## src/rtl/mem_wr_arbiter.sv

```systemverilog
// -----------------------------------------------------------------------------
// mem_wr_arbiter
//
// Merges two independent write-request streams (ports A and B) into the single
// registered write port of the register-file memory. Each port has its own
// small in-order FIFO with valid/ready flow control. The two FIFO heads are
// served round-robin, one memory write per cycle.
//
// Optional feature: define MEM_WR_ARB_MERGE_EN to merge an accepted write into
// the FIFO tail entry when both target the same address and that tail is not
// being popped on the same edge. The tail's data is replaced and the count is
// left unchanged.
//
// Ports:
//   clk                 sole clock, rising edge
//   rst_n               asynchronous active-low reset
//   a_valid/a_ready     port A handshake (a_ready is a flop)
//   a_addr/a_data       port A write address/data
//   b_valid/b_ready     port B handshake (b_ready is a flop)
//   b_addr/b_data       port B write address/data
//   mem_we              registered memory write strobe
//   mem_addr/mem_din    registered memory write address/data (hold when idle)
//   idle                both FIFOs empty and mem_we low
// -----------------------------------------------------------------------------
module mem_wr_arbiter #(
  parameter int ADDR_W = 4,
  parameter int DATA_W = 8,
  parameter int DEPTH  = 2
) (
  input  logic              clk,
  input  logic              rst_n,
  input  logic              a_valid,
  output logic              a_ready,
  input  logic [ADDR_W-1:0] a_addr,
  input  logic [DATA_W-1:0] a_data,
  input  logic              b_valid,
  output logic              b_ready,
  input  logic [ADDR_W-1:0] b_addr,
  input  logic [DATA_W-1:0] b_data,
  output logic              mem_we,
  output logic [ADDR_W-1:0] mem_addr,
  output logic [DATA_W-1:0] mem_din,
  output logic              idle
);

  localparam int PTR_W = (DEPTH > 1) ? $clog2(DEPTH) : 1;
  localparam int CNT_W = PTR_W + 1;

  // Port-indexed views of the two request streams (index 0 = A, 1 = B).
  logic [1:0]        in_valid;
  logic [ADDR_W-1:0] in_addr [2];
  logic [DATA_W-1:0] in_data [2];

  assign in_valid   = {b_valid, a_valid};
  assign in_addr[0] = a_addr;
  assign in_addr[1] = b_addr;
  assign in_data[0] = a_data;
  assign in_data[1] = b_data;

  logic [1:0]        port_ready;
  logic [1:0]        nonempty;
  logic [1:0]        grant;
  logic [ADDR_W-1:0] head_addr [2];
  logic [DATA_W-1:0] head_data [2];

  // ---------------------------------------------------------------------------
  // Per-port FIFO
  // ---------------------------------------------------------------------------
  for (genvar gi = 0; gi < 2; gi++) begin : g_port
    logic [ADDR_W-1:0] addr_mem_q [DEPTH];
    logic [DATA_W-1:0] data_mem_q [DEPTH];
    logic [PTR_W-1:0]  wr_ptr_q, wr_ptr_d;
    logic [PTR_W-1:0]  rd_ptr_q, rd_ptr_d;
    logic [CNT_W-1:0]  count_q, count_d;
    logic              ready_q, ready_d;
    logic              push;
    logic              merge;
    logic              store;
`ifdef MEM_WR_ARB_MERGE_EN
    logic [PTR_W-1:0]  tail_ptr;
`endif

    always_comb begin
      push  = in_valid[gi] && ready_q;
`ifdef MEM_WR_ARB_MERGE_EN
      tail_ptr = wr_ptr_q - PTR_W'(1);
      // A tail that is also the head being popped this edge leaves the FIFO,
      // so it cannot absorb the new write.
      merge = push && (count_q != '0) &&
              (addr_mem_q[tail_ptr] == in_addr[gi]) &&
              !((count_q == CNT_W'(1)) && grant[gi]);
`else
      merge = 1'b0;
`endif
      store    = push && !merge;
      count_d  = count_q + CNT_W'(store) - CNT_W'(grant[gi]);
      wr_ptr_d = wr_ptr_q + PTR_W'(store);
      rd_ptr_d = rd_ptr_q + PTR_W'(grant[gi]);
      // Ready looks only at the next count so there is no combinational path
      // from valid or the memory side.
      ready_d  = (count_d < CNT_W'(DEPTH));
    end

    always_ff @(posedge clk or negedge rst_n) begin
      if (!rst_n) begin
        count_q  <= '0;
        wr_ptr_q <= '0;
        rd_ptr_q <= '0;
        ready_q  <= 1'b0;
      end else begin
        count_q  <= count_d;
        wr_ptr_q <= wr_ptr_d;
        rd_ptr_q <= rd_ptr_d;
        ready_q  <= ready_d;
      end
    end

    // Entry storage carries no reset; occupancy is tracked by count/pointers.
    always_ff @(posedge clk) begin
      if (store) begin
        addr_mem_q[wr_ptr_q] <= in_addr[gi];
        data_mem_q[wr_ptr_q] <= in_data[gi];
      end
`ifdef MEM_WR_ARB_MERGE_EN
      if (merge) begin
        data_mem_q[tail_ptr] <= in_data[gi];
      end
`endif
    end

    assign port_ready[gi] = ready_q;
    assign nonempty[gi]   = (count_q != '0);
    assign head_addr[gi]  = addr_mem_q[rd_ptr_q];
    assign head_data[gi]  = data_mem_q[rd_ptr_q];
  end

  // ---------------------------------------------------------------------------
  // Round-robin arbitration and registered memory write port
  // ---------------------------------------------------------------------------
  logic              rr_q, rr_d;
  logic              mem_we_q, mem_we_d;
  logic [ADDR_W-1:0] mem_addr_q, mem_addr_d;
  logic [DATA_W-1:0] mem_din_q, mem_din_d;

  always_comb begin
    // rr only matters when both heads are present.
    grant[0] = nonempty[0] && (!nonempty[1] || !rr_q);
    grant[1] = nonempty[1] && (!nonempty[0] ||  rr_q);

    rr_d       = rr_q;
    mem_we_d   = 1'b0;
    mem_addr_d = mem_addr_q;
    mem_din_d  = mem_din_q;

    if (grant[0]) begin
      rr_d       = 1'b1;
      mem_we_d   = 1'b1;
      mem_addr_d = head_addr[0];
      mem_din_d  = head_data[0];
    end else if (grant[1]) begin
      rr_d       = 1'b0;
      mem_we_d   = 1'b1;
      mem_addr_d = head_addr[1];
      mem_din_d  = head_data[1];
    end
  end

  always_ff @(posedge clk or negedge rst_n) begin
    if (!rst_n) begin
      rr_q       <= 1'b0;
      mem_we_q   <= 1'b0;
      mem_addr_q <= '0;
      mem_din_q  <= '0;
    end else begin
      rr_q       <= rr_d;
      mem_we_q   <= mem_we_d;
      mem_addr_q <= mem_addr_d;
      mem_din_q  <= mem_din_d;
    end
  end

  assign a_ready  = port_ready[0];
  assign b_ready  = port_ready[1];
  assign mem_we   = mem_we_q;
  assign mem_addr = mem_addr_q;
  assign mem_din  = mem_din_q;
  assign idle     = !nonempty[0] && !nonempty[1] && !mem_we_q;

endmodule

```

## config.mk

```make
export PLATFORM = ihp-sg13g2
export DESIGN_NAME = mem_wr_arbiter
export DESIGN_NICKNAME = d
export VERILOG_FILES = /design/src/rtl/mem_wr_arbiter.sv
export SDC_FILE = /design/constraint.sdc
export NUM_CORES = 1
export LEC_CHECK = 0
export BUFFER_PORTS_ARGS = -buffer_cell sg13g2_buf_2
export CELL_PAD_IN_SITES_DETAIL_PLACEMENT = 1
export CELL_PAD_IN_SITES_GLOBAL_PLACEMENT = 2
export CORE_MARGIN = 22
export CORE_UTILIZATION = 30
export CTS_BUF_LIST = sg13g2_buf_16
export CTS_CLUSTER_DIAMETER = 50
export DETAILED_ROUTE_END_ITERATION = 10
export PLACE_DENSITY_LB_ADDON = 0.12
export SYNTH_ARGS = -nofsm -noshare
export SYNTH_HDL_FRONTEND = slang
export SYNTH_SLANG_ARGS = --single-unit
export TNS_END_PERCENT = 1
```

## constraint.sdc

```tcl
create_clock -name clk -period 2.2 [get_ports clk]
set_input_delay 0.22 -clock clk [delete_from_list [all_inputs] [get_ports clk]]
set_output_delay 0.22 -clock clk [all_outputs]
set_load 0.03 [all_outputs]
```

After elaboration in Yosys (flattened, before gate mapping)
Memory sizes are Yosys's and may differ from the RTL's.
Cells that the tools add are included.
{"block": "word_totals", "out_inout_bits": 16, "word_cells": 53, "mem_count": 4, "input_bits": 28, "reg_bits": 24, "ramBits": 48}
{"block": "classes", "n_lt_le_gt_ge": 2, "n_addsub": 8, "reduce_logical": 15, "n_mux": 12}
{"memory": "g_port[0].data_mem_q", "words": 2, "word_bits": 8, "rd": 1, "rd_ports_with_merged_regs": 0, "write_ports": 1, "line_no": "71", "rtl": "logic [DATA_W-1:0] data_mem_q [DEPTH];"}
{"memory": "g_port[1].data_mem_q", "words": 2, "word_bits": 8, "rd": 1, "rd_ports_with_merged_regs": 0, "write_ports": 1, "line_no": "71"}
{"memory": "g_port[0].addr_mem_q", "words": 2, "word_bits": 4, "rd": 1, "rd_ports_with_merged_regs": 0, "write_ports": 1, "line_no": "70", "rtl": "logic [ADDR_W-1:0] addr_mem_q [DEPTH];"}
{"memory": "g_port[1].addr_mem_q", "words": 2, "word_bits": 4, "rd": 1, "rd_ports_with_merged_regs": 0, "write_ports": 1, "line_no": "70"}
{"operator": "$mux W8", "n": 2}
{"operator": "$mux W1", "n": 8}
{"operator": "$mux W4", "n": 2}
{"operator": "$logic_and A1 B1 Y1", "n": 6}
{"operator": "$reduce_bool A2 Y1", "n": 3}
{"operator": "$add A1 B1 Y1", "n": 4}
{"operator": "$add A2 B1 Y2", "n": 2}
{"operator": "$logic_not A1 Y1", "n": 4}
{"operator": "$lt A2 B2 Y1 const B", "n": 2}
{"operator": "$sub A2 B1 Y2", "n": 2}
{"operator": "$logic_or A1 B1 Y1", "n": 2}

Longest topological paths before layout
Gate-level depths: netlist (run 1).
{"block": "depth", "ltp_word": 6, "mapped_depth": 6, "mapped_depth_nobuf": 4}

Worst setup path after synthesis (run 1)
Ideal clock, no wire load.
{"block": "synth_path", "kind": "reg2out", "start": "reg g_port[1].count_q[0]", "end": "out idle", "path_buffers": 1, "path_slack_ns": 1.205, "arrival_ns": 0.775, "required_time_ns": 1.980, "path_stages_with_launch": 5, "cell_sequence": "dfrbpq_1 > nor2_2 > buf_2 > nand2_1 > nor2_1"}
{"block": "synth_between", "elab_chain_len": 4}
{"item": "from (decl)", "line_no": "74", "rtl": "logic [CNT_W-1:0] count_q, count_d;"}
{"item": "from (signal assigned)", "line_no": "111", "rtl": "count_q <= count_d;"}
{"item": "$reduce_bool A2 Y1", "line_no": "132", "rtl": "assign nonempty[gi] = (count_q != '0);"}
{"item": "$logic_not A1 Y1", "line_no": "187", "rtl": "assign idle = !nonempty[0] && !nonempty[1] && !mem_we_q;"}
{"item": "$logic_and A1 B1 Y1 (2 in a row)", "line_no": "187"}
{"item": "to (decl)", "line_no": "43", "rtl": "output logic idle"}
Every way passes these cells.

Worst setup path after layout (run 1)
{"block": "layout_path", "start": "reg g_port[1].count_q[0]", "end": "reg mem_din_q[2], in the netlist mem_din[2]"}
{"block": "layout_between", "elab_chain_len": 5, "elab_cells_between_ends": 7, "cone_classes": "mux: 1; reduce/logical: 6"}
{"item": "$reduce_bool A2 Y1 (*)", "line_no": "132"}
{"item": "$logic_not A1 Y1", "line_no": "147", "rtl": "grant[0] = nonempty[0] && (!nonempty[1] || !rr_q);"}
{"item": "$logic_or A1 B1 Y1", "line_no": "147"}
{"item": "$logic_and A1 B1 Y1", "line_no": "147"}
{"item": "$mux W8 / $reduce_bool A2 Y1 (equally long branches)"}
{"item": "to (signal assigned)", "line_no": "178", "rtl": "mem_din_q <= mem_din_d;"}
{"item": "to (decl)", "line_no": "143", "rtl": "logic [DATA_W-1:0] mem_din_q, mem_din_d;"}
Mark *: on every way between the ends. The rest lies on a longest branch, timed or not.
A chain may end at the register's enable or synchronous reset.

==> out/metrics.cfg, run 1 <==
[worst_hold_path]
hold_path.class=input pin to flop
hp-start=a_data[2]
whs_endpoint=g_port[0].data_mem_q[0][2]
hold_depth=2

[worst_setup_path]
path_class=flop to flop
max_stage_delay_ns=0.27
cp.required_ns=2.27
crit_path_start_kind=flop
path_max_fanout=8
slowest_stage=o21ai_1
crit_chain=o21ai_1, and2_2, buf_1, a22oi_1, o21ai_1
critPathArrivalTime_ns=1.28
r2r-start=g_port[1].count_q[0]
r2r_slack_ns=0.99
crit_path_frequent_cell=o21ai_1
worst_setup_path_end_kind=flop
timing.rr.end=mem_din[2]
reg2regPathDepth=5

[floorplanning]
fp.dieH_microns=184
io_pins=44
coreArea_sq_um=19000
n_tap_cell=0
rows=36
start_util_pct=30.9
dieArea_sq_um=33800
die_w_microns=184

[cells_and_area]
drive_gt1_share_pct=16.5
fill_cells=1270
nets=403
layoutNonFillerInstCount=381
antenna_cells=0
area_growth_pct=25.6

[routing]
first_pass_iters=4
route.detailed.drc=0
num_vias=2103
wl_mm=10.6
antenna_left=0
drtIter0Drc=47
wl_per_cell_microns=27.8
routed_via_density=5.52

[cts]
cts_buffer_depth=2
cts_resized=0
cts_tree=built
postCtsSetupBuffers=0
htreeDepth=4
cts.sinks=72
ctsRootBufferMaster=buf_16
cts_buffers=17
path_clk_slew_ns=0.02
clock_latency_ns=0.23
cts_hold_buf=0

[power_and_ir_drop]
p_leak_nw=748
ir_worst_vdd_v=0.00451
powerDensity_nw_per_um2=824

[timing]
setup_viol=0
finalCritPeriodShare_pct=55.1
tns_ns=0
max_freq_mhz=826
final_max_slew_viol_count=0
rsz0062_at_grt=no
period_minus_slack_ns=1.21
drv_fanout=1
finalClockSkew_ns=0.0281
slew-limit-headroom_pct=86.9
finalWorstSetupSlack_ns=0.989
hold_viol=0
worstMarginPinSlew_ns=0.327

[yosys]
yosysWarnings=1
synth_top_cell_by_area=dfrbpq_1
synth_comb_area_leader=multiplexers
synth_top_area_share_pct=60.1
syn_area_sq_um=5870
synth_xor_xnor_area_share_pct=1.48
synthSimpleGateAreaFrac_pct=7.08
synth_seq_area_share_pct=60.1
syn_area_per_cell_sq_um=22.4
synthMuxAreaShare_pct=18.9
yosys-top-cells-area=dfrbpq_1 60%, mux2_1 19%, a21oi_1 4.2%, o21ai_1 2.5%, a22oi_1 2.2%
synth-seq-cells=72
ys_types=28
synth_compound_gate_area_share_pct=9.08
synth_cells=262

[placement]
place_ws_ns=0.892
place_hpwl_mm=8.07
port_buffers=43
dpl.cell_count=356
gp_congestion=0.486

[flow_run]
cap_violations=0

[grt]
overflow=0
groute.usage.overall_pct=4.54
grt_pass1_vias=2412
grt.busiest_layer=Metal2
antenna_found_initial=0
grt_pass1_wl_mm=16.3
grt_max_degree=17
grt_use_metal2_pct=10.6
use_metal3_pct=7.85
grt_use_metal4_pct=0

[run_status]
violations=max-fanout violations
status=complete, but fails checks

worst max-delay path by stage:
stage          slack, ns                  from  cells after the start                    endpoint
4_1_cts             0.97               a_ready                      4  g_port[0].addr_mem_q[0][2]
3_3_place_gp        0.90               a_valid                      5  g_port[0].data_mem_q[0][6]
5_1_grt             0.86  g_port[1].count_q[0]                      5                  mem_din[2]
3_5_place_dp        0.89               a_valid                      5  g_port[0].data_mem_q[0][4]
6_report            0.99  g_port[1].count_q[0]                      5                  mem_din[2]
2_1_floorplan       1.21  g_port[1].count_q[0]                      4                        idle
area by class of cell:
class	count	area (sq um)	share of cell area [%]
Clock buffer	17	771	10.5
Tie cell	48	348	4.72
Inverter	4	21.8	0.295
Clock inverter	8	43.5	0.590
Timing Repair Buffer	61	521	7.06
Sequential cell	72	3530	47.8
Multi-Input combinational cell	171	2140	29.1
cell usage after synthesis:
master and count:
dfrbpq_1 72, mux2_1 61, a21oi_1 27, nand2_1 16
o21ai_1 16, a22oi_1 12, nand2b_1 12, nor2_1 6
buf_1 5, buf_2 4, inv_1 4, xnor2_1 4
buf_8 3, and2_1 2, buf_4 2, nor3_1 2
or3_1 2, xor2_1 2, a21o_1 1, and2_2 1
and4_1 1, nand2_2 1, nand3_1 1, nor2_2 1
nor2b_1 1, nor4_1 1, or2_1 1, tiehi 1
registers in the layout (all words and copies together), names as in the netlist, 2 cells and up:
register,cells
mem_din,8
mem_addr,4
g_port.rd_ptr_q,2
g_port.count_q,4
g_port.addr_mem_q,16
g_port.wr_ptr_q,2
g_port.data_mem_q,32
logic make-up (layout without fill, tap and decap cells):
group / Yosys count / in the layout
DFF: 72 / 72
and+or+nand+nor: 48 / 48
xor gates and xnor gates: 6 / 6
other: 1 / 48
AOI/OAI and AO/OA: 56 / 56
buffers and inverters: 18 / 90
muxes: 61 / 61
layout by cell type (no fill, tap or decap), drive strengths merged:
| cell type | instances |
|---|---|
| buf | 78 |
| dfrbpq | 72 |
| mux2 | 61 |
| tiehi | 48 |
| a21oi | 27 |
| nand2 | 17 |
| o21ai | 16 |
| inv | 12 |
| nand2b | 12 |
| a22oi | 12 |
| nor2 | 7 |
| xnor2 | 4 |
| and2 | 3 |
| or3 | 2 |
| nor3 | 2 |
| xor2 | 2 |
| nor2b | 1 |
| nor4 | 1 |
| and4 | 1 |
| or2 | 1 |
| nand3 | 1 |
| a21o | 1 |
power breakdown:
part / switching [mW] / internal [mW] / total, mW
registers: 0.250 / 2.69 / 2.94
logic: 0.778 / 0.780 / 1.56
clock network: 0.457 / 1.12 / 1.58
total: 1.48 / 4.59 / 6.08
per-layer routing:
layer | part of all wire (%) | vias up | routed length, microns
Metal1 | - | 1171 | -
Metal2 | 52 | 924 | 5530
Metal3 | 47 | 6 | 5020
Metal4 | 0.038 | 2 | 4
Metal5 | 0.26 | - | 27
per-stage QoR:
stage                     area, sq um  hold slack, ns  utilization [%]  power, mW
after detailed placement         6560           0.291             34.5       4.55
after global routing             7380          0.0918             38.8       6.43
after global placement           6560           0.284             34.5       4.53
after CTS                        7380           0.179             38.8       6.16
final                            7380           0.190             38.8       6.08
after floorplan                  6210           0.271                -       4.15
critical path: cells and delay by family (launching register included):
| kind | cells | cell delay (ns) |
|---|---|---|
| AO/OA/AOI/OAI | 3 | 0.44 |
| buffers and inverters | 1 | 0.19 |
| flip-flops | 1 | 0.23 |
| AND/OR/NAND/NOR | 1 | 0.21 |
Note: power is estimated with default switching activity, not from simulation.
==> run 2, diff against run 1 <==
- clock period: 2.2 -> 1.1 ns (I/O delays scaled with it)
==> run 2 against run 1 <==
Against the previous run:
- the flow still finishes with violations (max-fanout violations)
- critical path depth unchanged
- clock power grew 100%
- first-iteration DRC count up 2.1%
- non-clock buffer count is 13 higher
- via count is 0.57% higher
- design area up 2.0%
- sequential power up 100%
- largest cell class unchanged
==> out/metrics.cfg, run 2 (synthesized netlist as in run 1, its figures left out) <==
[run_status]
status=complete, but fails checks
violations=max-fanout violations

[worst_setup_path]
crit_family=simple AND/OR/NAND/NOR gates
path_class=flop to output pin
max_stage_delay_ns=0.21  ; -0.06 ns
crit_chain=nor2_2, buf_8, nand2_1, nor2_1, buf_2
worst_setup_path_end_kind=output pin
cp.required_ns=0.99  ; -1.28 ns
critPathBufInv=2  ; +1
path_max_fanout=8  ; unchanged
slowest_stage=dfrbpq_2
crit_path_start_kind=flop
critPathArrivalTime_ns=0.88  ; -0.40 ns

[timing]
rsz0062_at_grt=no
finalClockSkew_ns=0.00456  ; -0.0236 ns
final_max_slew_viol_count=0  ; unchanged
tns_ns=0  ; unchanged
max_freq_mhz=1010
worstMarginPinSlew_ns=0.245  ; -0.0822 ns
period_minus_slack_ns=0.993
drv_fanout=1  ; unchanged
setup_viol=0  ; unchanged
slew-limit-headroom_pct=90.2  ; +3.3 points
hold_viol=0  ; unchanged
finalCritPeriodShare_pct=90.2

[cts]
clock_latency_ns=0.21  ; -0.02 ns
ctsRootBufferMaster=buf_16
cts_tree=built
cts_hold_buf=0  ; unchanged
cts_buffers=17  ; unchanged
path_clk_slew_ns=0.02  ; about the same
cts_buffer_depth=2  ; unchanged
htreeDepth=4  ; unchanged
cts.sinks=72  ; unchanged

[cells_and_area]
nets=416  ; +3.2%
final_common_cell=dfrbpq_1
mostFrequentLayoutCells=69 x dfrbpq_1, 61 x mux2_1, 49 x buf_2
top_register=g_port.data_mem_q
area_growth_pct=28.2
stdcell_area_sq_um=7530  ; +2.0%
layoutNonFillerInstCount=394  ; +3.4%
largest_reg_flops=32  ; unchanged
drive_gt1_share_pct=19.0  ; +2.5 points
postLayoutCoreUtil_pct=39.6  ; +0.79 points
antenna_cells=0  ; unchanged

[floorplanning]
rows=36  ; unchanged
fp.dieH_microns=184  ; unchanged
start_util_pct=30.9  ; unchanged
n_tap_cell=0  ; unchanged
dieArea_sq_um=33800  ; unchanged
coreArea_sq_um=19000  ; unchanged
die_w_microns=184  ; unchanged
io_pins=44  ; unchanged

[placement]
dpl.cell_count=368  ; +3.4%
gp_congestion=0.485  ; -0.25%
postPlaceCellArea_sq_um=6680  ; +1.9%
place_hpwl_mm=8.30  ; +2.9%
port_buffers=43  ; unchanged

[grt]
groute.usage.overall_pct=4.65  ; +0.11 points
grt_pass1_vias=2556  ; +6.0%
overflow=0  ; unchanged
grt_pass1_wl_mm=17.1  ; +5.4%
grt_max_degree=17  ; unchanged
antenna_found_initial=0  ; unchanged

[routing]
routed_via_density=5.37  ; -2.7%
wl_per_cell_microns=27.3  ; -1.7%
num_vias=2115  ; +0.57%
antenna_left=0  ; unchanged
route.detailed.drc=0  ; unchanged
wl_mm=10.8  ; +1.7%
first_pass_iters=4  ; unchanged
drtIter0Drc=48  ; +2.1%

[power_and_ir_drop]
ir_worst_vdd_v=0.0145  ; +220%
p_leak_nw=741  ; -0.90%
powerDensity_nw_per_um2=1640  ; +100%

[flow_run]
cap_violations=0  ; unchanged

[worst_hold_path]
hold_path.class=input pin to flop

-- run 2: changes by cell type in the layout (fill, tap and decap cells not counted) --
cell,previous run,this run
dfrbpq_2,0,3
dfrbpq_1,72,69
buf_1,18,22
buf_4,0,1
buf_2,43,49
buf_8,0,2
-- run 2: worst reg2reg max path, stage delays in order, from the launching register on --
cell	delay, ns
dfrbpq_1	0.18
nand2_2	0.09
nor2_1	0.15
buf_1	0.23
mux2_1	0.20
-- run 2: per-stage QoR --
step                      total power [mW]  setup WS, ns  hold slack (ns)
after floorplan                       8.30         0.108            0.207
after global placement                9.22         0.129            0.284
after detailed placement              9.28        0.0589            0.286
after CTS                             12.5       0.00872           0.0795
after global routing                  13.1       0.00528           0.0753
final                                 12.4         0.107           0.0978
-- run 2: per-layer routing --
metal / part of all wire [%] / wire length (microns) / up-vias / track usage [%]
Metal4: 0.0093 / 1 / 0 / 0
Metal5: 0 / 0 / - / 0
Metal3: 49 / 5280 / 2 / 8.22
Metal2: 51 / 5480 / 916 / 10.6
Metal1: - / - / 1197 / -
-- run 2: power breakdown --
group          total [mW]  internal [mW]  switching [mW]
sequential           5.91           5.38           0.523
combinational        3.29           1.70            1.59
clock                3.17           2.25           0.924
total                12.4           9.33            3.04
-- run 2: path summary, 6_finish.rpt --
| kind | from | to | slack (ns) | cells after the start |
|---|---|---|---|---|
| worst min-delay path | b_addr[1] | g_port[1].addr_mem_q[0][1] | 0.1 | 2 |
| worst max-delay path | g_port[1].count_q[0] | idle | 0.11 | 5 |
| worst min register to register | g_port[0].wr_ptr_q | g_port[0].wr_ptr_q | 0.30 | 1 |
| min in group asynchronous | rst_n | g_port[1].count_q[0] | 0.14 | 1 |
| max in group asynchronous | rst_n | g_port[0].rd_ptr_q | 0.64 | 2 |
| worst max register to register | b_ready | g_port[1].data_mem_q[0][5] | 0.13 | 4 |
-- run 2: timing repair --
action                                  4_1_cts  5_1_grt
endpoints found under the setup margin        1        4
gates resized for setup                       1        5
cloned                                        0        0
pin swaps                                     0        1
setup buffers                                 0        1
-- run 2: cell type report --
type | count | area, sq um
Clock buffer | 17 | 771
Clock inverter | 8 | 43.5
Fill cell | 1278 | 11500
Inverter | 4 | 21.8
Multi-Input combinational cell | 171 | 2140
Sequential cell | 72 | 3530
Tie cell | 48 | 348
Timing Repair Buffer | 74 | 666
==> run 3, diff against run 2 <==
- ABC_AREA: default -> 1
==> run 3 against run 2 <==
Against the previous run:
- count of clock-buffer cells in the layout unchanged
- the flow still finishes with violations (max-fanout violations)
- highest routed layer unchanged
- critical path depth fell by 1
- wire length rose by 11%
- critical path type unchanged
- power is 2.2% higher
- worst setup slack better by 0.0014 ns
- sequential power decreased by 1%
- die area up 4.2%
- clock power about the same
- sequential cell count is the same
- combinational power rose by 10%
- register-to-register slack worse by 0.02 ns
- synthesized cell count rose by 50%
==> out/metrics.cfg, run 3 <==
[cts]
cts_hold_buf=0  ; unchanged
cts_buffer_depth=2  ; unchanged
cts_buffers=17  ; unchanged
htreeDepth=4  ; unchanged
path_clk_slew_ns=0.02  ; about the same
cts.sinks=72  ; unchanged
cts_tree=built
ctsRootBufferMaster=buf_16
clock_latency_ns=0.22  ; about the same

[grt]
groute.usage.overall_pct=4.81  ; +0.16 points
overflow=0  ; unchanged
grt_pass1_vias=2945  ; +15%
antenna_found_initial=0  ; unchanged
grt_max_degree=17  ; unchanged
grt_pass1_wl_mm=19.1  ; +12%

[cells_and_area]
nets=554  ; +33%
area_growth_pct=27.5
largest_reg_flops=32  ; unchanged
antenna_cells=0  ; unchanged
mostFrequentLayoutCells=96 x o21ai_1, 94 x nand2_1, 71 x dfrbpq_1
final_common_cell=o21ai_1
drive_gt1_share_pct=18.4  ; -0.61 points
top_register=g_port.data_mem_q

[routing]
first_pass_iters=4  ; unchanged
wl_mm=11.9  ; +11%
antenna_left=0  ; unchanged
num_vias=2687  ; +27%
wl_per_cell_microns=22.4  ; -18%
route.detailed.drc=0  ; unchanged
routed_via_density=5.05  ; -5.9%
drtIter0Drc=89  ; +85%

[worst_setup_path]
path_class=flop to output pin
crit_path_frequent_cell=nor2_2
crit_path_start_kind=flop
worst_setup_path_end_kind=output pin
critPathArrivalTime_ns=0.88  ; about the same
slowest_stage=dfrbpq_1
crit_family=simple AND/OR/NAND/NOR gates
critPathBufInv=1  ; -1
path_max_fanout=5  ; -3
crit_chain=nor2_2, nand2_2, nor2_2, buf_2
max_stage_delay_ns=0.19  ; -0.02 ns
cp.required_ns=0.99  ; about the same

[worst_hold_path]
hold_path.class=input pin to flop

[yosys]
yosys-top-cells-area=dfrbpq_1 57%, o21ai_1 14%, nand2_1 11%, inv_1 3.9%, nand2_2 2.8%
synth_top_area_share_pct=56.9  ; -3.2 points
synth_compound_gate_area_share_pct=14.2  ; +5.1 points
synth_seq_area_share_pct=56.9  ; -3.2 points
synth_common_cells=96 x o21ai_1, 95 x nand2_1, 72 x dfrbpq_1
syn_area_per_cell_sq_um=15.8  ; -30%
synth_xor_xnor_area_share_pct=1.41  ; -0.078 points
synth_top_cell_by_area=dfrbpq_1
yosysWarnings=1  ; unchanged
syn_area_sq_um=6200  ; +5.6%
synthSimpleGateAreaFrac_pct=20.3  ; +13 points
synth.most_common_cell=o21ai_1
synth_comb_area_leader=simple AND/OR/NAND/NOR gates
ys.flop_type=dfrbpq_1
synth-seq-cells=72  ; unchanged
synth_cells=393  ; +50%
synthMuxAreaShare_pct=0  ; -19 points
ys_types=18  ; -36%

[timing]
finalClockSkew_ns=0.00941  ; +0.00484 ns
max_freq_mhz=1010  ; +0.14%
final_max_slew_viol_count=0  ; unchanged
finalCritPeriodShare_pct=90.1  ; -0.13 points
worstMarginPinSlew_ns=0.245  ; +0.000376 ns
setup_viol=0  ; unchanged
slew-limit-headroom_pct=90.2  ; about the same
finalWorstSetupSlack_ns=0.109  ; +0.00139 ns
period_minus_slack_ns=0.991  ; -0.00139 ns
hold_ws_ns=0.0889  ; -0.00890 ns
drv_fanout=1  ; unchanged
hold_viol=0  ; unchanged

[floorplanning]
fp.dieH_microns=188  ; +2.1%
rows=37  ; +2.8%
n_tap_cell=0  ; unchanged
die_w_microns=188  ; +2.1%
dieArea_sq_um=35200  ; +4.2%
coreArea_sq_um=20100  ; +5.6%
io_pins=44  ; unchanged
start_util_pct=30.9  ; about the same

[power_and_ir_drop]
ir_worst_vdd_v=0.0147  ; +1.5%
total_power_mw=12.6  ; +2.2%
p_leak_nw=759  ; +2.4%
powerDensity_nw_per_um2=1600  ; -2.7%

[placement]
place_ws_ns=0.102  ; +0.0428 ns
port_buffers=43  ; unchanged
gp_congestion=0.512  ; +5.7%
place_hpwl_mm=9.33  ; +12%

[flow_run]
cap_violations=0  ; unchanged

[run_status]
status=complete, but fails checks
violations=max-fanout violations

run 3: power breakdown:
part | switching [mW] | internal (mW)
Clock | 0.907 | 2.25
Sequential | 0.502 | 5.35
Combinational | 2.20 | 1.43
Total | 3.61 | 9.03
run 3: final cells by class:
| type | instances | area [sq um] |
|---|---|---|
| Clock buffer | 17 | 771 |
| Clock inverter | 8 | 43.5 |
| Fill cell | 1448 | 12200 |
| Inverter | 44 | 240 |
| Multi-Input combinational cell | 259 | 2230 |
| Sequential cell | 72 | 3530 |
| Tie cell | 48 | 348 |
| Timing Repair Buffer | 84 | 738 |
run 3: final timing paths:
check,depth (start not counted),slack [ns],startpoint,end
worst min register to register,2,0.29,g_port[1].data_mem_q[1][2],g_port[1].data_mem_q[1][2]
worst max-delay path,4,0.11,g_port[0].count_q[0],idle
min in group asynchronous,1,0.15,rst_n,mem_addr[3]
max in group asynchronous,2,0.63,rst_n,mem_din[2]
worst min-delay path,3,0.09,a_addr[0],g_port[0].addr_mem_q[1][0]
worst max register to register,8,0.11,g_port[0].count_q[0],mem_din[4]
run 3: worst reg2reg max path, delay by kind of cell (launching register included):
| kind | cells | stage delay [ns] |
|---|---|---|
| AOI/OAI and AO/OA | 3 | 0.22 |
| and+or+nand+nor | 2 | 0.15 |
| DFF | 1 | 0.20 |
| buffers and inverters | 3 | 0.28 |
run 3: cells by family (layout without fill, tap and decap cells):
family	after synthesis	after routing
simple gates	156	156
other cells	1	48
flops	72	72
xor+xnor	6	6
compound gates	97	97
buf+inv	61	153
run 3: what timing repair did:
| action | 4_1_cts | 5_1_grt |
|---|---|---|
| endpoints found under the setup margin | 1 | 8 |
| resized for setup | 1 | 4 |
| setup buffers | 0 | 9 |
| pin swaps | 0 | 4 |
run 3: metal layers:
metal,part of all wire [%],routed length (microns),track usage [%]
Metal5,0,0,0
Metal4,0.19,23,0
Metal3,43,5190,7.76
Metal2,56,6720,12.0
run 3: stage by stage:
stage | utilization [%] | setup TNS, ns | area [sq um] | std cells
floorplan | - | 0 | 6540 | 440
global placement | 34.9 | 0 | 7010 | 498
detailed placement | 34.9 | 0 | 7010 | 498
CTS | 39.0 | 0 | 7830 | 523
global route | 39.4 | -0.00780 | 7900 | 532
finish | 39.4 | 0 | 7900 | 532
